### src/rtl/mem_seq_pkg.sv
// mem_seq_pkg: shared state enum, default widths and init-pattern helper for mem_seq_ctrl
package mem_seq_pkg;
    localparam int ADDR_W_DEF = 4;
    localparam int DATA_W_DEF = 8;

    typedef enum logic [1:0] {IDLE, INIT, READY} state_t;

    // {a, ~a} over aw bits each; the caller truncates or zero-extends to its data width
    function automatic logic [63:0] init_pat(input logic [31:0] a, input int aw);
        logic [63:0] m;
        m = (64'd1 << aw) - 64'd1;
        return ({32'd0, a} << aw) | (~{32'd0, a} & m);
    endfunction
endpackage

### src/rtl/scan_tick.sv
// scan_tick: one-cycle tick every SCAN_DIV enabled cycles; count clears whenever disabled
module scan_tick #(
    parameter int SCAN_DIV = 25000000
) (
    input  logic clk,
    input  logic rst,
    input  logic en,
    output logic tick
);
    localparam int CW = SCAN_DIV > 1 ? $clog2(SCAN_DIV) : 1;

    logic [CW-1:0] cnt;

    assign tick = en && cnt == CW'(SCAN_DIV - 1);

    // divider count, restarted on every tick and held at zero while disabled
    always_ff @(posedge clk)
        if (rst || !en || tick) cnt <= '0;
        else cnt <= cnt + CW'(1);
endmodule

### src/rtl/mem_seq_ctrl.sv
// mem_seq_ctrl: memory init sequencer and user-write arbiter; MEM_SEQ_SCAN_EN enables read-address scanning
module mem_seq_ctrl
    import mem_seq_pkg::*;
#(
    parameter int ADDR_W   = ADDR_W_DEF,
    parameter int DATA_W   = DATA_W_DEF,
    parameter int SCAN_DIV = 25000000
) (
    input  logic              clk,
    input  logic              rst,
    input  logic              start,
    input  logic              wr_req,
    input  logic [ADDR_W-1:0] wr_addr,
    input  logic [DATA_W-1:0] wr_data,
    input  logic [ADDR_W-1:0] rd_sel,
    output logic              wr_ack,
    output logic              busy,
    output logic              init_done,
    output logic              mem_we,
    output logic [ADDR_W-1:0] mem_waddr,
    output logic [DATA_W-1:0] mem_din,
    output logic [ADDR_W-1:0] mem_raddr
);
    localparam logic [ADDR_W-1:0] LAST = '1;

    state_t            state, state_n;
    logic [ADDR_W-1:0] cnt, cnt_n, waddr_n, raddr_n;
    logic [DATA_W-1:0] din_n;
    logic              we_n, ack_n, busy_n, done_n;

    // state, init counter and all outputs are registered from their next values
    always_ff @(posedge clk)
        if (rst) begin
            state     <= IDLE;
            cnt       <= '0;
            mem_we    <= 1'b0;
            wr_ack    <= 1'b0;
            busy      <= 1'b0;
            init_done <= 1'b0;
            mem_waddr <= '0;
            mem_din   <= '0;
            mem_raddr <= '0;
        end else begin
            state     <= state_n;
            cnt       <= cnt_n;
            mem_we    <= we_n;
            wr_ack    <= ack_n;
            busy      <= busy_n;
            init_done <= done_n;
            mem_waddr <= waddr_n;
            mem_din   <= din_n;
            mem_raddr <= raddr_n;
        end

    // next state plus next outputs; an accepted write is blocked while its ack is showing
    always_comb begin
        state_n = state;
        cnt_n   = cnt;
        we_n    = 1'b0;
        ack_n   = 1'b0;
        busy_n  = 1'b0;
        done_n  = init_done;
        waddr_n = '0;
        din_n   = '0;
        case (state)
            IDLE:
                if (start) begin
                    state_n = INIT;
                    cnt_n   = '0;
                end
            INIT:
                if (cnt == LAST) begin
                    state_n = READY;
                    done_n  = 1'b1;
                end else cnt_n = cnt + 1'b1;
            READY:
                if (start) begin
                    state_n = INIT;
                    cnt_n   = '0;
                end else if (wr_req && !wr_ack) begin
                    we_n    = 1'b1;
                    ack_n   = 1'b1;
                    waddr_n = wr_addr;
                    din_n   = wr_data;
                end
            default: state_n = IDLE;
        endcase
        if (state_n == INIT) begin
            we_n    = 1'b1;
            busy_n  = 1'b1;
            waddr_n = cnt_n;
            din_n   = DATA_W'(init_pat(32'(cnt_n), ADDR_W));
        end
    end

`ifdef MEM_SEQ_SCAN_EN
    logic tick;

    scan_tick #(.SCAN_DIV(SCAN_DIV)) u_scan_tick (
        .clk (clk),
        .rst (rst),
        .en  (state == READY),
        .tick(tick)
    );

    assign raddr_n = state_n != READY ? '0 : mem_raddr + ADDR_W'(tick);
`else
    assign raddr_n = state_n == READY ? rd_sel : '0;
`endif
endmodule
### config.mk
export PLATFORM = ihp-sg13g2
export DESIGN_NAME = mem_seq_ctrl
export DESIGN_NICKNAME = d
export VERILOG_FILES = /design/src/rtl/mem_seq_pkg.sv /design/src/rtl/scan_tick.sv /design/src/rtl/mem_seq_ctrl.sv
export SDC_FILE = /design/constraint.sdc
export NUM_CORES = 1
export LEC_CHECK = 0
export ABC_AREA = 1
export BUFFER_PORTS_ARGS = -buffer_cell sg13g2_buf_2
export CORE_ASPECT_RATIO = 1.2
export CORE_MARGIN = 20
export CORE_UTILIZATION = 30
export CTS_BUF_LIST = sg13g2_buf_4
export CTS_CLUSTER_SIZE = 7
export DETAILED_ROUTE_END_ITERATION = 10
export SLEW_MARGIN = 0
export SYNTH_ARGS = -nofsm -noshare
export SYNTH_HDL_FRONTEND = slang
export SYNTH_SLANG_ARGS = --single-unit
### constraint.sdc
create_clock -name clk -period 1.6 [get_ports clk]
set_input_delay 0.16 -clock clk [delete_from_list [all_inputs] [get_ports clk]]
set_output_delay 0.16 -clock clk [all_outputs]
set_load 0.02 [all_outputs]
==> results.toml, run 1 <==
[critical_path]
critPathLaunchType = "flip-flop"
path_delay_family = "simple AND/OR/NAND/NOR gates"
required_ps = 1680
cp.depth = 6
slowest_delay_ps = 220
setup.worst_path.class = "reg2reg"
crit_chain = "nor3_2 -> nand2_2 -> nor3_2 -> buf_1 -> nand2_1 -> nand2_1"
critPathBufInv = 1
worst_path_max_delay_cell = "dfrbpq_1"
crit_path_end_kind = "flip-flop"
r2r-end = "mem_din[5]"
cp_data_arrival_time_ps = 1150
ff2ff_setup_slack_ps = 520
r2r-start = "state[0]"
rr_worst_depth = 6
endpoint = "mem_din[5]"
critPathLaunch = "state[0]"
cp_max_fo = 8

[layout]
multi_input_area_sq_um = 595
ff_latch_area_sq_um = 1220
diodes = 0
nFillCells = 394
utilization = 0.417
syn_to_final_growth_pct = 31.2
nets = 202
instances_no_fill = 183
drive_gt1_frac = 0.290

[synthesis]
synth.cell_area_sq_um = 1930
yosys.area.top_type = "dfrbpq_1"
synth_area_leaders = "dfrbpq_1 64%, nand2_1 16%, inv_1 3.4%"
syn_inst = 112
ys_ff_latch = 25
synth_cell_types = 18
seq_area_frac_synth = 0.636
synth_flop_cell = "dfrbpq_1"
synth_top_area_share = 0.636
synth.most_common_cell = "nand2_1"
synth_area_per_cell_sq_um = 17.2
ys_warn_count = 1
synth_commonest_cells = "42 x nand2_1, 25 x dfrbpq_1, 12 x inv_1, 6 x nor2b_1"

[grt]
track_usage = 0.0377
antenna_found_initial = 0
grt_pass1_vias = 842
grt_start_max_net_pins = 9
grt_pass1_wl_mm = 5.58
grt-ovfl-total = 0

[cts]
path_clk_slew_ps = 50
cts_setup_buffers = 0
cts_max_level = 2
cts_tree = "built"
clk_latency_ps = 200
cts_resized = 0
root_buffer = "buf_4"
cts_buffers = 5
clock_sinks = 25
clock_path_buffers = 2
cts_hold_buf = 0

[sta]
finalSetupTns_ps = 0
setup_violations = 0
worst_pin_slew_ps = 264
period_share = 0.673
finalHoldViolations = 0
period_minus_slack_ps = 1080
grt_setup_unrepaired = "false"
maxSlewViolCount = 0
max_freq_mhz = 929
slew_headroom = 0.895
drv_fanout = 0
clock-skew-final_ps = 4.19
finalWorstSetupSlack_ps = 523

[drt]
wl_per_cell_microns = 20.3
via_count = 811
wl_metal4_microns = 35
drt_pass1_iterations = 4
post-route-drc-count = 0
ant_nets = 0
wl_metal2_mm = 2.39
first_iter_violations = 32
wl_metal3_mm = 1.30
finalWirelength_mm = 3.72
via_per_inst = 4.43

[run_status]
outcome = "complete, no violations"

[pwr]
powerDensity_nw_per_um2 = 475
power_uw = 1200
p_leak_uw = 0.228
peakVddDrop_v = 0.00551

[place]
gp_congestion = 0.453
dp_slack_ps = 523
place_hpwl_mm = 3.12
io_buffers = 39
placed_cells = 175

[die]
num_io_pins = 40
taps = 0
core-area_sq_um = 6070
rows = 22
die_h_microns = 128
die_width_microns = 113
die_area_sq_um = 14500
initial_core_util = 0.318

[flow_run]
drv_cap = 0

[min_path]
hold_class = "in2reg"
whs_path_depth = 2
cell usage in the layout (no fill, tap or decap), drive strengths merged:
cell | netlist | final
a21oi | 4 | 4
and2 | 1 | 1
buf | 1 | 45
dfrbpq | 25 | 25
inv | 13 | 16
nand2 | 45 | 45
nand2b | 2 | 2
nand3 | 3 | 3
nor2 | 6 | 6
nor2b | 6 | 6
nor3 | 3 | 3
o21ai | 1 | 1
or2 | 1 | 1
tiehi | 1 | 25
worst min path at each step:
stage	startpoint	endpoint	slack (ps)
2_1_floorplan	rst	cnt[1]	210
3_3_place_gp	init_done	init_done	290
3_5_place_dp	cnt[2]	cnt[2]	300
4_1_cts	rd_sel[3]	mem_raddr[3]	100
5_1_grt	rd_sel[1]	mem_raddr[1]	90
6_report	rd_sel[1]	mem_raddr[1]	110
flip-flops by register name, summed over array words and instances (netlist names):
| register | cells |
|---|---|
| mem_din | 8 |
| cnt | 4 |
| mem_raddr | 4 |
| mem_waddr | 4 |
| state | 2 |
| init_done | 1 |
| mem_we | 1 |
| wr_ack | 1 |
cell type report:
class	instances	area share
timing repair buffer	40	0.143
clock inverter	3	0.00646
tie	25	0.0718
sequential	25	0.485
clock buffer	5	0.0287
multi-input combinational	72	0.235
inverter	13	0.0302
cells by family after synthesis:
kind of cell	synth area share
buffers and inverters	0.0518
AND/OR/NAND/NOR	0.285
other	0.00377
AO/OA/AOI/OAI	0.0235
flip-flops	0.636
worst register-to-register path, stage by stage (launching register included):
cell and delay, ps:
dfrbpq_1 220, nor3_2 130, nand2_2 60, nor3_2 210, buf_1 200, nand2_1 80
nand2_1 40
layer usage:
metal,part of all wire,global-route usage
Metal2,0.64,0.114
Metal3,0.35,0.0456
Metal5,0,0
Metal4,0.0094,0
report_power, final:
part / switching (uW) / internal (uW)
combinational: 43.7 / 32.2
sequential: 5.03 / 865
clock: 134 / 121
through the flow:
stage,hold WS [ps],cell area [sq um]
5_1_grt,89.3,2530
3_3_place_gp,286,2440
3_5_place_dp,295,2440
4_1_cts,104,2530
2_1_floorplan,213,2100
6_report,110,2530
(Power assumes the default switching activity.)
==> run 2: changes to the inputs <==
==> constraint.sdc (replaced) <==
create_clock -name clk -period 1.1 [get_ports clk]
set_input_delay 0.11 -clock clk [delete_from_list [all_inputs] [get_ports clk]]
set_output_delay 0.11 -clock clk [all_outputs]
set_load 0.02 [all_outputs]
==> run 2 against run 1 <==
Register-to-register slack got worse by 380 ps. Worst hold slack got worse by 45 ps. Cell area rose by 0.36%.
==> results.toml, run 2 (same netlist as run 1, synthesis figures left out) <==
[run_status]
outcome = "complete, no violations"

[pwr]
p_leak_uw = 0.228
p_switching_uw = 254
clock_power_share = 0.209
swShare = 0.146
seqPwrFrac = 0.729
internal_power_uw = 1480
power_frac_comb = 0.062
peakVddDrop_v = 0.00461
power_uw = 1740
powerDensity_nw_per_um2 = 684

[sta]
drv_fanout = 0
finalHoldViolations = 0
period_share = 0.868
maxSlewViolCount = 0
grt_setup_unrepaired = "false"
worst_pin_slew_ps = 257
clock-skew-final_ps = 2.37
slew_headroom = 0.898
finalSetupTns_ps = 0
period_minus_slack_ps = 954
max_freq_mhz = 1050
setup_violations = 0

[cts]
path_clk_slew_ps = 50
root_buffer = "buf_4"
cts_max_level = 2
cts_hold_buf = 0
clock_sinks = 25
cts_buffers = 5
cts_tree = "built"
clock_path_buffers = 2
clk_latency_ps = 190

[place]
io_buffers = 39
place_hpwl_mm = 2.99
post_dp_cell_area_sq_um = 2450
gp_congestion = 0.453

[grt]
grt_pass1_wl_mm = 5.46
track_usage = 0.0367
grt_pass1_vias = 850
antenna_found_initial = 0
grt_start_max_net_pins = 9
grt-ovfl-total = 0

[die]
die_width_microns = 113
num_io_pins = 40
rows = 22
die_area_sq_um = 14500
die_h_microns = 128
initial_core_util = 0.318
taps = 0
core-area_sq_um = 6070

[drt]
wl_per_cell_microns = 19.1
first_iter_violations = 25
finalWirelength_mm = 3.52
via_per_inst = 4.33
drt_pass1_iterations = 4
ant_nets = 0
via_count = 797
post-route-drc-count = 0

[layout]
largest_register_ffs = 8
diodes = 0
final_common_cell = "nand2_1"
layout_common_cells = "42 x nand2_1, 40 x buf_2, 25 x dfrbpq_1, 25 x tiehi, 15 x inv_1"
regMostFlops = "mem_din"
syn_to_final_growth_pct = 31.6
drive_gt1_frac = 0.293
nets = 203
design_area_sq_um = 2540

[critical_path]
setup.worst_path.class = "reg2reg"
critPathLaunchType = "flip-flop"
required_ps = 1180
cp_max_fo = 6
crit_path_end_kind = "flip-flop"
cp_data_arrival_time_ps = 1030

[min_path]
hold_class = "in2reg"

[flow_run]
drv_cap = 0
-- run 2: cell count changes in the layout (fill, tap and decap cells not counted), sizes merged --
cell and change:
buf +1
-- run 2: critical path, cell delays in order (launching register included) --
cell      delay [ps]
dfrbpq_1         220
inv_1             40
nand2_1           90
nand2_1           80
nand2_1           90
nor2_2           150
nand2_1          110
nand2_1           50
-- run 2: path summary, 6_finish.rpt --
| check | startpoint | slack [ps] | cells after the start | to |
|---|---|---|---|---|
| setup / recovery | state[0] | 150 | 7 | mem_din[7] |
| hold / removal | rd_sel[0] | 60 | 2 | mem_raddr[0] |
| setup reg to reg | state[0] | 150 | 7 | mem_din[7] |
| hold reg to reg | cnt[2] | 300 | 2 | cnt[2] |
-- run 2: layout make-up --
cell class,count,area (sq um)
Inverter,13,76.2
Fill cell,393,3530
Tie cell,25,181
Multi-Input combinational cell,72,595
Clock buffer,5,72.6
Sequential cell,25,1220
Timing Repair Buffer,41,370
Clock inverter,3,16.3
-- run 2: routing by layer --
layer / track usage / vias to the layer above / wire, microns
Metal1: - / 481 / -
Metal2: 0.105 / 313 / 2170
Metal3: 0.0492 / 3 / 1320
Metal4: 0 / 0 / 23
Metal5: 0 / - / 0
-- run 2: what timing repair did --
action                                  CTS  global route
endpoints found under the setup margin    0             2
gates resized for setup                   0             1
setup buffers                             0             0
-- run 2: power groups by stage --
| stage | Clock [uW] | Sequential (uW) | Combinational, uW |
|---|---|---|---|
| 2_1_floorplan | 0 | 1300 | 43.1 |
| 3_3_place_gp | 0 | 1280 | 110 |
| 3_5_place_dp | 0 | 1280 | 109 |
| 4_1_cts | 377 | 1270 | 109 |
| 5_1_grt | 416 | 1260 | 121 |
| 6_report | 362 | 1270 | 108 |
-- run 2: through the flow --
stage	hold slack (ps)	setup slack, ps	utilization	instances
5_1_grt	46.7	14.1	0.418	184
3_5_place_dp	266	81.6	0.403	176
2_1_floorplan	163	225	-	136
3_3_place_gp	263	142	0.403	176
4_1_cts	57.2	65.8	0.418	184
6_report	64.8	146	0.418	184
==> run 3: changes to the inputs <==
--- a/config.mk
+++ b/config.mk
@@ -8,11 +8,12 @@
 export ABC_AREA = 1
 export BUFFER_PORTS_ARGS = -buffer_cell sg13g2_buf_2
 export CORE_ASPECT_RATIO = 1.2
-export CORE_MARGIN = 20
+export CORE_MARGIN = 18
 export CORE_UTILIZATION = 30
 export CTS_BUF_LIST = sg13g2_buf_4
 export CTS_CLUSTER_SIZE = 7
 export DETAILED_ROUTE_END_ITERATION = 10
+export REMOVE_ABC_BUFFERS = 1
 export SLEW_MARGIN = 0
 export SYNTH_ARGS = -nofsm -noshare
 export SYNTH_HDL_FRONTEND = slang
==> run 3 against run 2 <==
Routed wire length fell by 4.2%. Sequential share of layout area barely moved. Clock-buffer cell count did not move. Critical path type unchanged.
==> results.toml, run 3 (same netlist as run 1, synthesis figures left out) <==
[critical_path]
r2r-start = "state[0]"
critPathBufInv = 1
crit_path_end_kind = "flip-flop"
slowest_delay_ps = 210
ff2ff_setup_slack_ps = 150
rr_worst_depth = 5
setup.worst_path.class = "reg2reg"
r2r-end = "mem_we"
critPathLaunchType = "flip-flop"
path_delay_family = "simple AND/OR/NAND/NOR gates"
crit_chain = "nor3_2 -> nand2_2 -> nor3_2 -> buf_1 -> or2_2"
cp_max_fo = 7
worst_path_max_delay_cell = "dfrbpq_1"
cp_data_arrival_time_ps = 1030
cp_common_cell = "nor3_2"
required_ps = 1180

[layout]
regMostFlops = "mem_din"
utilization = 0.421
final_common_cell = "nand2_1"
largest_register_ffs = 8
diodes = 0
nets = 203
layout_common_cells = "42 x nand2_1, 39 x buf_2, 25 x dfrbpq_1, 25 x tiehi, 15 x inv_1"
drive_gt1_frac = 0.288
ff_latch_area_sq_um = 1220
nFillCells = 403
syn_to_final_growth_pct = 31.5
multi_input_area_sq_um = 595

[drt]
ant_nets = 0
wl_per_cell_microns = 18.3
post-route-drc-count = 0
via_count = 774
wl_metal2_mm = 2.22
wl_metal4_microns = 17
wl_metal3_mm = 1.13
first_iter_violations = 27
drt_pass1_iterations = 3
finalWirelength_mm = 3.37
via_per_inst = 4.21

[sta]
worst_pin_slew_ps = 241
slew_headroom = 0.904
hold_slack_ps = 60.5
grt_setup_unrepaired = "false"
period_minus_slack_ps = 948
clock-skew-final_ps = 2.18
maxSlewViolCount = 0
finalSetupTns_ps = 0
setup_violations = 0
drv_fanout = 0
finalHoldViolations = 0
max_freq_mhz = 1060
period_share = 0.862

[grt]
grt_pass1_wl_mm = 5.18
grt_start_max_net_pins = 8
use_metal3 = 0.0455
grt-ovfl-total = 0
grt_util_metal2 = 0.111
grt_pass1_vias = 786
grtUsagemetal4 = 0
grt-busiest-layer = "Metal2"
track_usage = 0.0370
antenna_found_initial = 0

[pwr]
powerDensity_nw_per_um2 = 687
p_leak_uw = 0.222
peakVddDrop_v = 0.00365
power_uw = 1740

[place]
io_buffers = 39
place_hpwl_mm = 2.84
gp_congestion = 0.474

[min_path]
hold_start = "rd_sel[0]"
hold_class = "in2reg"
whs_path_depth = 2
hold_path_end = "mem_raddr[0]"

[cts]
cts_setup_buffers = 0
cts_tree = "built"
clock_path_buffers = 2
cts_max_level = 2
clock_sinks = 25
path_clk_slew_ps = 50
cts_resized = 0
cts_hold_buf = 0
cts_buffers = 5
clk_latency_ps = 190
root_buffer = "buf_4"

[die]
num_io_pins = 40
die_area_sq_um = 13500
die_width_microns = 109
taps = 0
core-area_sq_um = 6030
initial_core_util = 0.320
rows = 22
die_h_microns = 124

[run_status]
outcome = "complete, no violations"

[flow_run]
drv_cap = 0
[run 3: changes by cell type in the layout (fill, tap and decap cells not counted)]
cell / delta
buf_1: +1
buf_2: -1
[run 3: worst max path at each step]
stage	startpoint	endpoint	cells after the start	slack (ps)
floorplan	state[0]	mem_we	4	180
global placement	state[0]	mem_we	5	120
detailed placement	state[0]	mem_we	5	140
CTS	state[0]	mem_we	5	120
global route	state[0]	mem_waddr[2]	6	30
finish	state[0]	mem_we	5	150
[run 3: through the flow]
step	instance area, sq um	instances	worst slack, ps
global placement	2450	176	116
floorplan	2080	135	182
finish	2530	184	152
detailed placement	2450	176	139
CTS	2530	184	119
global route	2530	184	34.1
[run 3: layout make-up]
| class | count | area share |
|---|---|---|
| clock inverter | 3 | 0.00644 |
| multi-input combinational | 72 | 0.235 |
| sequential | 25 | 0.483 |
| inverter | 13 | 0.0301 |
| timing repair buffer | 41 | 0.145 |
| tie | 25 | 0.0716 |
| clock buffer | 5 | 0.0286 |
[run 3: metal layers]
| metal | vias up | share of wire |
|---|---|---|
| Metal5 | - | 0 |
| Metal4 | 0 | 0.0050 |
| Metal1 | 478 | - |
| Metal3 | 4 | 0.34 |
| Metal2 | 292 | 0.66 |
[run 3: worst reg2reg max path, stage by stage, from the launching register on]
cell,delay (ps)
dfrbpq_1,210
nor3_2,140
nand2_2,60
nor3_2,110
buf_1,190
or2_2,120
[run 3: power by group]
part           switching (uW)  total (uW)  internal (uW)
sequential               6.58        1270           1260
clock                     192         368            176
combinational            60.8         108           46.8
total                     260        1740           1480
